==> config.mk <==
export PLATFORM = ihp-sg13g2
export DESIGN_NAME = seq_cmp_timer_flat
export DESIGN_NICKNAME = d
export VERILOG_FILES = /design/src/rtl/seq_cmp_timer_if.sv /design/src/rtl/seq_cmp_timer.sv /design/src/flat_wrapper.sv
export SDC_FILE = /design/constraint.sdc
export NUM_CORES = 1
export LEC_CHECK = 0
export BUFFER_PORTS_ARGS = -buffer_cell sg13g2_buf_2
export CAP_MARGIN = 20
export CORE_AREA = 20 20 140 143
export DETAILED_ROUTE_END_ITERATION = 8
export DIE_AREA = 0 0 160 163
export GPL_TIMING_DRIVEN = 0
export PLACE_DENSITY = 0.46
export SYNTH_ARGS = -nofsm -noshare
export SYNTH_HDL_FRONTEND = slang
export SYNTH_SLANG_ARGS = --single-unit
==> constraint.sdc <==
create_clock -name i_n0 -period 1 [get_ports i_n0]
set_input_delay 0.2 -clock i_n0 [delete_from_list [all_inputs] [get_ports i_n0]]
set_output_delay 0.2 -clock i_n0 [all_outputs]
set_load 0.02 [all_outputs]
==> src/rtl/seq_cmp_timer_if.sv <==
// Bundle of control, operand and status signals for seq_cmp_timer.
// The master drives the request/operands; the slave (the timer) drives status.
interface seq_cmp_timer_if #(
   parameter int unsigned W     = 8,
   parameter int unsigned CW    = 10,
   parameter int unsigned DEPTH = 3
);
   logic                 start;
   logic                 abort;
   logic                 mode;
   logic [W-1:0]         a;
   logic [W-1:0]         b;
   logic [2:0]           state;
   logic [3*DEPTH-1:0]   hist;
   logic [CW-1:0]        cnt;
   logic [W-1:0]         a_q;
   logic                 match;
   logic                 done;
   logic                 busy;

   modport master (
      output start, abort, mode, a, b,
      input  state, hist, cnt, a_q, match, done, busy
   );

   modport slave (
      input  start, abort, mode, a, b,
      output state, hist, cnt, a_q, match, done, busy
   );
endinterface

==> src/rtl/seq_cmp_timer.sv <==
// Sequenced compare-then-wait timer: captures operands, registers a compare
// result, dwells TERM cycles in WAIT and pulses done, with abort and state history.
module seq_cmp_timer #(
   parameter int unsigned W     = 8,
   parameter int unsigned CW    = 10,
   parameter int unsigned TERM  = 1000,
   parameter int unsigned DEPTH = 3
) (
   input logic            i_n0,
   input logic            i_n1,
   seq_cmp_timer_if.slave s_if
);
   localparam int unsigned HW      = 3 * DEPTH;
   localparam logic [CW-1:0] TERM_M1 = CW'(TERM - 1);

   typedef enum logic [2:0] {
      S_IDLE = 3'd0,
      S_LOAD = 3'd1,
      S_CMP  = 3'd2,
      S_WAIT = 3'd3,
      S_DONE = 3'd4
   } state_t;

   state_t          r_state;
   state_t          w_state_nxt;
   logic [HW-1:0]   r_hist;
   logic [CW-1:0]   r_cnt;
   logic [W-1:0]    r_a_q;
   logic [W-1:0]    r_b_q;
   logic            r_mode_q;
   logic            r_match;
   logic            r_done;
   logic            r_busy;

   // State register
   always_ff @(posedge i_n0) begin
      if (i_n1) r_state <= S_IDLE;
      else      r_state <= w_state_nxt;
   end

   // Next-state logic; abort outranks the terminal count, illegal codes recover to IDLE
   always_comb begin
      w_state_nxt = r_state;
      case (r_state)
         S_IDLE: if (s_if.start) w_state_nxt = S_LOAD;
         S_LOAD: w_state_nxt = S_CMP;
         S_CMP:  w_state_nxt = S_WAIT;
         S_WAIT: begin
            if (s_if.abort)            w_state_nxt = S_IDLE;
            else if (r_cnt == TERM_M1) w_state_nxt = S_DONE;
         end
         S_DONE: w_state_nxt = S_IDLE;
         default: w_state_nxt = S_IDLE;
      endcase
   end

   // Datapath, history and registered status flags
   always_ff @(posedge i_n0) begin
      if (i_n1) begin
         r_hist   <= '0;
         r_cnt    <= '0;
         r_a_q    <= '0;
         r_b_q    <= '0;
         r_mode_q <= 1'b0;
         r_match  <= 1'b0;
         r_done   <= 1'b0;
         r_busy   <= 1'b0;
      end else begin
         r_busy      <= (w_state_nxt != S_IDLE);
         r_done      <= (w_state_nxt == S_DONE);
         r_hist[2:0] <= r_state;
         for (int k = 1; k < int'(DEPTH); k++) begin
            r_hist[3*k +: 3] <= r_hist[3*(k-1) +: 3];
         end
         case (r_state)
            S_LOAD: begin
               r_a_q    <= s_if.a;
               r_b_q    <= s_if.b;
               r_mode_q <= s_if.mode;
            end
            S_CMP: begin
               r_match <= r_mode_q ? (r_a_q >= r_b_q) : (r_a_q == r_b_q);
               r_cnt   <= '0;
            end
            S_WAIT: begin
               if (s_if.abort)            r_cnt <= '0;
               else if (r_cnt != TERM_M1) r_cnt <= r_cnt + CW'(1);
            end
            // Count is held through DONE and cleared on the way back to IDLE
            S_DONE: r_cnt <= '0;
            default: ;
         endcase
      end
   end

   assign s_if.state = r_state;
   assign s_if.hist  = r_hist;
   assign s_if.cnt   = r_cnt;
   assign s_if.a_q   = r_a_q;
   assign s_if.match = r_match;
   assign s_if.done  = r_done;
   assign s_if.busy  = r_busy;
endmodule
==> src/flat_wrapper.sv <==
// flat-port wrapper written by rule: the top's interface ports become plain ports
module seq_cmp_timer_flat 
#(
   parameter int unsigned W     = 8,
   parameter int unsigned CW    = 10,
   parameter int unsigned TERM  = 1000,
   parameter int unsigned DEPTH = 3
)
  (i_n0, i_n1, s_if_start, s_if_abort, s_if_mode, s_if_a, s_if_b, s_if_state, s_if_hist, s_if_cnt, s_if_a_q, s_if_match, s_if_done, s_if_busy);
  seq_cmp_timer_if #(.W(W), .CW(CW), .DEPTH(DEPTH)) s_if_i ();
  input logic i_n0;
  input logic i_n1;
  input wire logic [$bits(s_if_i.start)-1:0] s_if_start;
  input wire logic [$bits(s_if_i.abort)-1:0] s_if_abort;
  input wire logic [$bits(s_if_i.mode)-1:0] s_if_mode;
  input wire logic [$bits(s_if_i.a)-1:0] s_if_a;
  input wire logic [$bits(s_if_i.b)-1:0] s_if_b;
  output wire logic [$bits(s_if_i.state)-1:0] s_if_state;
  output wire logic [$bits(s_if_i.hist)-1:0] s_if_hist;
  output wire logic [$bits(s_if_i.cnt)-1:0] s_if_cnt;
  output wire logic [$bits(s_if_i.a_q)-1:0] s_if_a_q;
  output wire logic [$bits(s_if_i.match)-1:0] s_if_match;
  output wire logic [$bits(s_if_i.done)-1:0] s_if_done;
  output wire logic [$bits(s_if_i.busy)-1:0] s_if_busy;
  assign s_if_i.start = s_if_start;
  assign s_if_i.abort = s_if_abort;
  assign s_if_i.mode = s_if_mode;
  assign s_if_i.a = s_if_a;
  assign s_if_i.b = s_if_b;
  assign s_if_state = s_if_i.state;
  assign s_if_hist = s_if_i.hist;
  assign s_if_cnt = s_if_i.cnt;
  assign s_if_a_q = s_if_i.a_q;
  assign s_if_match = s_if_i.match;
  assign s_if_done = s_if_i.done;
  assign s_if_busy = s_if_i.busy;
  seq_cmp_timer #(.W(W), .CW(CW), .TERM(TERM), .DEPTH(DEPTH)) u_core (.i_n0(i_n0), .i_n1(i_n1), .s_if(s_if_i));
endmodule
==> results of run 1 <==
-- sequential cells by signal (all words and copies together) (netlist names) --
register and count:
u_core.r_b_q 8, u_core.r_mode_q 1, u_core.s_if.a_q 8, u_core.s_if.busy 1, u_core.s_if.cnt 10, u_core.s_if.hist 9
u_core.s_if.match 1, u_core.s_if.state 3
-- through the flow --
stage / hold WS [ns] / setup slack (ns) / std cells / utilization, % / cell area, um2
4_1_cts: 0.1171 / -0.02460 / 352 / 35.06 / 4910
3_5_place_dp: 0.2608 / -0.4732 / 315 / 31.90 / 4467
3_3_place_gp: 0.2590 / -0.2337 / 307 / 31.48 / 4409
5_1_grt: 0.1117 / -0.1127 / 357 / 35.87 / 5024
2_1_floorplan: 0.2833 / -0.1085 / 255 / - / 3937
6_report: 0.1328 / -0.03502 / 357 / 35.87 / 5024
-- kinds of logic after synthesis --
kind of cell | synth area share (%)
other | 0.1994
muxes | 0.4985
and+or+nand+nor | 25.08
buffers and inverters | 4.885
DFF | 55.19
AOI/OAI and AO/OA | 10.97
xor gates and xnor gates | 3.190
-- area by class of cell --
cell class              count  area share (%)
flip-flops and latches     41           40.38
multi-input cells         153           31.17
repair buffers             90           16.72
tie cells                  41           5.923
clock buffers               9           2.600
plain buffers               8           1.553
inverters                   8          0.9029
clock inverters             7          0.7584
-- cells in the mapped netlist (4+ instances only) --
master    instances
nand2b_1         11
buf_1             8
xor2_1            4
nand3_1           6
nor2_1           12
dfrbpq_1         41
a221oi_1          4
a21o_1            6
nand4_1           4
inv_1             8
nor3_1            4
o21ai_1           5
nand2_1          38
xnor2_1           4
a21oi_1          23
nor2b_1          16
-- layer usage --
metal | global-route usage (%) | part of all wire (%) | vias to the layer above
Metal1 | - | - | 994
Metal2 | 9.952 | 56 | 682
Metal3 | 6.730 | 44 | 2
Metal4 | 0 | 0.013 | 0
Metal5 | 0 | 0 | -
-- worst min path at each step --
stage	slack [ns]	depth (start not counted)	end	startpoint
2_1_floorplan	0.28	2	u_core.r_b_q[3]	u_core.r_b_q[3]
3_3_place_gp	0.26	1	u_core.s_if.hist[5]	u_core.s_if.hist[2]
3_5_place_dp	0.26	1	u_core.s_if.hist[7]	u_core.s_if.hist[4]
4_1_cts	0.12	3	u_core.r_b_q[2]	s_if_b[2]
5_1_grt	0.11	3	u_core.r_b_q[2]	s_if_b[2]
6_report	0.13	3	u_core.s_if.a_q[2]	s_if_a[2]
-- critical path, cell delays in order (launching register included) --
cell      delay [ns]
dfrbpq_2        0.21
buf_16          0.08
nand2b_2        0.14
nor2b_2         0.09
a221oi_1        0.09
buf_2           0.12
a21o_1          0.12
a21oi_1         0.06
-- power by group through the flow --
stage	combinational, mW	clock [mW]	sequential [mW]
finish	0.458	0.741	2.36
global route	0.502	0.838	2.36
CTS	0.436	0.784	2.36
detailed placement	0.393	0	2.38
global placement	0.383	0	2.38
floorplan	0.234	0	2.40
-- timing repair --
item,in CTS,in global routing
endpoints found under the hold margin,0,0
pin swaps,13,14
hold buffers,0,0
endpoints found under the setup margin,31,29
resized for setup,31,26
setup buffers,25,7
==> metrics.txt, run 1 <==
status finished, violations left; failing checks negative setup slack; DRC 0; most common cell after layout, fill and taps aside buf_2; clock tree sinks 41; Starting Density 25.99%; vias in the first global route 1816; Final Hold Viols 0; power per cell area 708.0 nW/um2; Gate power share 12.9%; WP data arrival 1.14 ns; Max Cap Viol 0; final-stage net count 373; Psw 0.6700 mW; WS Path Type flip-flop to flip-flop; gate count of the mapped netlist 215; drt first pass iters 4; Tightest Pin Transition 0.2229 ns; WL final 7714 um; Die Wd 160 um; H-tree lvl count 3; RR Endpoint u_core.s_if.cnt[5]; Clock Power Share 20.8%; area growth from synthesis to layout 38.04%; vias 1678; Overall Power 3.557 mW; fillers 967; Yosys top cell area share 55.19%; share of post-route cells with drive strength above 1 32.49%; RSZ-0062 raised after global routing yes; CTS tree done; worst setup path start u_core.s_if.state[2]; Global Route Usage Sum 4.071%; Metal4 WL post-DR 1 um; internal power 2.887 mW; diode count 0; Num CTS Buffers 9; Ports 54; Placer Congestion 0.5205; Avg WL per Cell 21.61 um; Tmin final 1.035 ns; Hold WC Path Type input port to flip-flop; post-synth cell types 29; Syn Area/Cell 16.93 um2; Sum Neg Setup Slack -0.1080 ns; Die Height 163 um; Detailed Place HPWL 5766 um; clock tree buffer depth 2; Setup crit end u_core.s_if.cnt[5]; CP endpoint kind flip-flop; setup ws final -0.03502 ns; reg-to-reg critical path startpoint u_core.s_if.state[2]; Final ANT Viol Nets 0; Rows 31; register area 2029 um2; first-pass GRT wire length 11590 um; clock-pin slew on the worst setup and hold paths 0.05 ns; Initial DRC Count 50; wl on Metal2 4324 um; Seq/Total Area, Yosys 55.19%; cell taking the most area after synthesis dfrbpq_1; IO Port Bufs 52; max-fanout violation count 0; Yosys reg bits 41; reg-to-reg slack, setup -0.04 ns; normalized max-slew margin 91.11%; Die Area 26080 um2; Worst EP required 1.11 ns; Worst Setup Start Kind flip-flop; core area 14010 um2; mapped cell area 3640 um2; area occupied by multi-input gates 1566 um2; GRT Residual Overflow 0; CTS Root Cell buf_4; DR WL Metal3 3388 um; period utilization 103.5%; worst r2r path cells 7; Tapcells 0; vias per inst 4.700; CP Max Fanout 7; Clock Latency Late Sink 0.23 ns; largest cells by area after synthesis dfrbpq_1 55%, nand2_1 7.6%, a21oi_1 5.7%, nor2b_1 4.0%, nand2b_1 2.7%; Leak Pwr 571.3 nW; Layout Skew 0.004714 ns; Net Sw Frac 18.83%; count of final setup violators 6; final slew viol count 0; synth warn 1; Seq pwr share 66.3%; largest net degree at the start of global routing 9; f_max 966.2 MHz; initial antenna violation count 0; maximum VDD drop 0.01188 V; prevailing post-synth register cell dfrbpq_1; most frequent cells in the layout 62 x buf_2, 41 x tiehi, 32 x nand2_1, 31 x buf_1, 30 x dfrbpq_1
Note: power is estimated with default switching activity, not from simulation.
==> inputs of run 2 (changes only) <==
--- a/config.mk
+++ b/config.mk
@@ -7,2 +7,3 @@
 export LEC_CHECK = 0
+export ABC_AREA = 0
 export BUFFER_PORTS_ARGS = -buffer_cell sg13g2_buf_2
==> constraint.sdc (replaced) <==
create_clock -name i_n0 -period 1 [get_ports i_n0]
set_input_delay 0.05 -clock i_n0 [delete_from_list [all_inputs] [get_ports i_n0]]
set_output_delay 0.05 -clock i_n0 [all_outputs]
set_load 0.02 [all_outputs]
==> run 2 against run 1 <==
Compared with the run above:
- the flow still finishes with violations (negative setup slack)
- critical path depth stayed put
- die area stayed put
- sequential share of layout area is 2.4 points lower
- clock power hardly changed
- maximum frequency is 1.0% lower
- first-iteration DRC count is 8.0% lower
- clock skew hardly changed
- non-clock buffer count is 16 higher
- hold slack worse by 0.062 ns
- combinational power is 9.6% higher
- sequential power hardly changed
==> metrics.txt, run 2 (same netlist as run 1, synthesis figures left out) <==
status finished, violations left; failing checks negative setup slack; final cell count without fillers 373; clock tree sinks 41; Final ANT Viol Nets 0; initial antenna violation count 0; Worst EP required 1.11 ns; normalized max-slew margin 91.03%; IO Port Bufs 52; Hold Path Cell Cnt 3; Clock Latency Late Sink 0.23 ns; hold wc startpoint s_if_start; most common cell after layout, fill and taps aside buf_2; Global Route Usage Sum 4.101%; RSZ-0062 raised after global routing yes; vias 1722; share of post-route cells with drive strength above 1 32.71%; RR Endpoint u_core.s_if.cnt[4]; Final Hold Slack 0.07081 ns; fillers 951; final-stage net count 389; H-tree lvl count 3; Die Area 26080 um2; maximum VDD drop 0.008084 V; final slew viol count 0; first-pass GRT wire length 11820 um; Hold WC Path Type input port to flip-flop; Placed Area 4467 um2; period utilization 104.6%; core area 14010 um2; WL final 7801 um; slowest stage delay, CP 0.21 ns; power per cell area 673.9 nW/um2; Layout Skew 0.004562 ns; vias per inst 4.617; reg-to-reg critical path startpoint u_core.s_if.state[2]; most frequent cells in the layout 60 x buf_2, 41 x tiehi, 30 x buf_1, 30 x dfrbpq_1, 29 x nand2_1; largest net degree at the start of global routing 9; Die Wd 160 um; Avg WL per Cell 20.91 um; max-fanout violation count 0; worst r2r path cells 7; Worst Setup Start Kind flip-flop; vias in the first global route 1873; Ports 54; Gate power share 13.9%; GRT Residual Overflow 0; Leak Pwr 557.5 nW; drt first pass iters 4; WP data arrival 1.16 ns; Placer Congestion 0.5205; dpl ws -0.4732 ns; CTS Root Cell buf_4; Clock Power Share 20.6%; Max Cap Viol 0; Final Hold Viols 0; Tightest Pin Transition 0.2250 ns; Psw 0.6785 mW; Initial DRC Count 46; clock-pin slew on the worst setup and hold paths 0.04 ns; count of final setup violators 4; Seq pwr share 65.5%; Tmin final 1.046 ns; DRC 0; diode count 0; Num CTS Buffers 9; area growth from synthesis to layout 46.86%; WS Path Type flip-flop to flip-flop; Die Height 163 um; final instance area 5345 um2; placed cells 315; clock tree buffer depth 2; slowest CP cell dfrbpq_2; hold endpoint u_core.s_if.busy; CP Max Fanout 7; CP bufs+invs 2; f_max 956.3 MHz; Detailed Place HPWL 5766 um; Rows 31; Tapcells 0; max reg flops 10; Worst path top cell family by delay simple AND/OR/NAND/NOR gates; CP endpoint kind flip-flop; Net Sw Frac 18.84%; CTS tree done; worst-path cell chain buf_16, nand2b_2, nor2b_2, a221oi_1, buf_2, nand3_1, a21oi_2; setup ws final -0.04569 ns; Starting Density 25.99%; reg-to-reg slack, setup -0.05 ns; internal power 2.923 mW
-- run 2: changes by cell type in the layout (fill, tap and decap cells not counted), moves of 2 or more --
cell | before | now
dlygate4sd3_1 | 0 | 17
nand2_1 | 32 | 29
nand2_2 | 6 | 9
a21oi_1 | 16 | 14
a21oi_2 | 7 | 9
buf_2 | 62 | 60
buf_8 | 3 | 5
nor2_1 | 10 | 8
nor2_2 | 2 | 4
-- run 2: power groups by stage --
stage	sequential, mW	clock, mW	combinational (mW)
global route	2.36	0.838	0.549
detailed placement	2.38	0	0.393
finish	2.36	0.742	0.502
floorplan	2.40	0	0.234
CTS	2.36	0.784	0.476
global placement	2.38	0	0.383
-- run 2: per-stage QoR --
step	setup TNS, ns	utilization [%]	power [mW]
6_report	-0.1181	38.17	3.602
3_5_place_dp	-7.698	31.90	2.775
3_3_place_gp	-3.224	31.48	2.763
4_1_cts	-0.06537	37.03	3.618
2_1_floorplan	-0.3422	-	2.634
5_1_grt	-0.9454	38.17	3.752
-- run 2: how the worst max path moves through the flow --
stage	cells past startpoint	slack (ns)	to	start
floorplan	6	-0.11	u_core.s_if.cnt[4]	u_core.s_if.state[2]
global placement	6	-0.23	u_core.s_if.a_q[7]	u_core.s_if.state[0]
detailed placement	8	-0.47	u_core.s_if.a_q[7]	u_core.s_if.state[0]
CTS	7	-0.02	u_core.s_if.cnt[5]	u_core.s_if.state[0]
global route	7	-0.12	u_core.s_if.cnt[4]	u_core.s_if.state[2]
finish	7	-0.05	u_core.s_if.cnt[4]	u_core.s_if.state[2]
-- run 2: cell type report --
type | instances | area [um2] | share of cell area [%]
clock inverter | 7 | 38.10 | 0.7128
multi-input combinational | 153 | 1588 | 29.70
sequential | 41 | 2029 | 37.95
clock buffer | 9 | 130.6 | 2.444
tie | 41 | 297.6 | 5.567
buffer | 8 | 78.02 | 1.460
inverter | 8 | 45.36 | 0.8486
timing repair buffer | 106 | 1139 | 21.32
-- run 2: layer usage --
layer / vias up / track usage (%) / routed length (um) / part of all wire (%)
Metal3: 4 / 6.624 / 3353 / 43
Metal1: 1025 / - / - / -
Metal2: 693 / 10.23 / 4442 / 57
Metal4: 0 / 0 / 6 / 0.077
Metal5: - / 0 / 0 / 0
-- run 2: what timing repair did --
item / 4_1_cts / 5_1_grt
pin swaps: 13 / 12
setup buffers: 25 / 6
endpoints found under the setup margin: 31 / 28
hold buffers: 17 / 0
resized for setup: 30 / 35
endpoints found under the hold margin: 17 / 0
-- run 2: worst min-delay path, delay by kind of cell --
kind                   cells  cell delay, ns
AND/OR/NAND/NOR            2            0.15
buffers and inverters      1            0.06
==> inputs of run 3 (changes only) <==
--- a/constraint.sdc
+++ b/constraint.sdc
@@ -3,2 +3,2 @@
 set_output_delay 0.05 -clock i_n0 [all_outputs]
-set_load 0.02 [all_outputs]
+set_load 0.05 [all_outputs]
==> run 3 against run 2 <==
Compared with the run above:
- the run still ends with negative setup slack unresolved
- critical endpoint is now u_core.s_if.cnt[1]
- sequential power hardly changed
- hold slack worse by 0.023 ns
- sequential share of layout area is 1.2 points lower
- register-to-register slack hardly changed
- largest cell class unchanged
- die area stayed put
- count of clock-buffer cells in the layout stayed put
==> metrics.txt, run 3 (same netlist as run 1, synthesis figures left out) <==
diode count 0; Placer Congestion 0.5106; Die Area 26080 um2; clock-pin slew on the worst setup and hold paths 0.04 ns; core area 14010 um2; largest net degree at the start of global routing 9; Worst path top cell family by delay compound AO/OA/AOI/OAI gates; WP data arrival 1.17 ns; worst-path cell chain buf_16, nand2b_2, nor2b_2, buf_2, a221oi_1, xnor2_1, nor2_1; IO Port Bufs 52; setup ws final -0.05864 ns; Placed Area 4523 um2; area growth from synthesis to layout 52.29%; most frequent cells in the layout 57 x buf_2, 44 x buf_1, 41 x tiehi, 24 x dfrbpq_1, 23 x nand2_1; Sum Neg Setup Slack -0.1177 ns; CP Max Fanout 6; count of final setup violators 5; share of post-route cells with drive strength above 1 33.25%; vias per inst 4.616; Tightest Pin Transition 0.2237 ns; Tapcells 0; GRT Residual Overflow 0; vias in the first global route 1896; max reg flops 10; power per cell area 669.6 nW/um2; reg-to-reg slack, setup -0.06 ns; H-tree lvl count 3; Leak Pwr 553.2 nW; Rows 31; period utilization 105.9%; vias 1791; Initial DRC Count 64; Tmin final 1.059 ns; f_max 944.6 MHz; Worst Setup Start Kind flip-flop; Global Route Usage Sum 4.014%; Num CTS Buffers 9; Final Hold Viols 0; Starting Density 25.99%; status finished, violations left; DRC 0; WS Path Type flip-flop to flip-flop; CP bufs+invs 2; clock tree buffer depth 2; initial antenna violation count 0; CTS tree done; Detailed Place HPWL 5748 um; Hold WC Path Type input port to flip-flop; CTS Root Cell buf_4; final slew viol count 0; slowest stage delay, CP 0.22 ns; most common cell after layout, fill and taps aside buf_2; clock tree sinks 41; CP endpoint kind flip-flop; Avg WL per Cell 19.96 um; first-pass GRT wire length 11690 um; Die Height 163 um; Layout Skew 0.002695 ns; Die Wd 160 um; Final Hold Slack 0.04767 ns; maximum VDD drop 0.02018 V; Max Cap Viol 0; Clock Latency Late Sink 0.23 ns; Finished Core Util 39.58%; failing checks negative setup slack; WL final 7743 um; RSZ-0062 raised after global routing yes; final-stage net count 404; Ports 54; Final ANT Viol Nets 0; Worst EP required 1.12 ns; final instance area 5543 um2; drt first pass iters 4; slowest CP cell a221oi_1; max-fanout violation count 0; normalized max-slew margin 91.08%
[run 3: cell type report]
class	count	area (um2)
flip-flops and latches	41	2039
inverters	8	45.36
tie cells	41	297.6
clock inverters	7	38.10
multi-input cells	153	1584
clock buffers	9	130.6
plain buffers	9	116.1
repair buffers	120	1292
fillers	933	8462
[run 3: worst paths after layout]
kind / startpoint / end / depth (start not counted)
hold / removal: s_if_start / u_core.s_if.state[0] / 3
hold reg to reg: u_core.s_if.hist[5] / u_core.s_if.hist[8] / 1
setup / recovery: u_core.s_if.state[2] / u_core.s_if.cnt[1] / 7
setup reg to reg: u_core.s_if.state[2] / u_core.s_if.cnt[1] / 7
[run 3: worst min-delay path, cell delays in order]
cell and delay, ns:
buf_2 0.06, o21ai_1 0.08, a21oi_1 0.05
[run 3: layer usage]
metal / GRT usage, % / vias up / routed length, um
Metal5: 0 / - / 0
Metal4: 0 / 0 / 19
Metal3: 6.333 / 8 / 3179
Metal2: 10.22 / 724 / 4543
Metal1: - / 1059 / -
[run 3: where the power goes]
| part | switching [mW] | internal, mW |
|---|---|---|
| Sequential | 0.0421 | 2.32 |
| Clock | 0.390 | 0.351 |
| Combinational | 0.312 | 0.294 |
[run 3: through the flow]
stage | total power, mW | setup slack (ns) | instances
final | 3.711 | -0.05864 | 388
after CTS | 3.721 | -0.03659 | 373
after global routing | 3.871 | -0.09610 | 388
after detailed placement | 2.850 | -0.4716 | 315
after floorplan | 2.706 | -0.1764 | 255
after global placement | 2.837 | -0.2185 | 307
[run 3: what timing repair did]
item | 4_1_cts | 5_1_grt
endpoints found under the hold margin | 17 | 0
setup endpoints to repair | 31 | 30
setup buffers | 27 | 17
resized for setup | 26 | 34
hold buffers | 17 | 0
pin swaps | 13 | 27
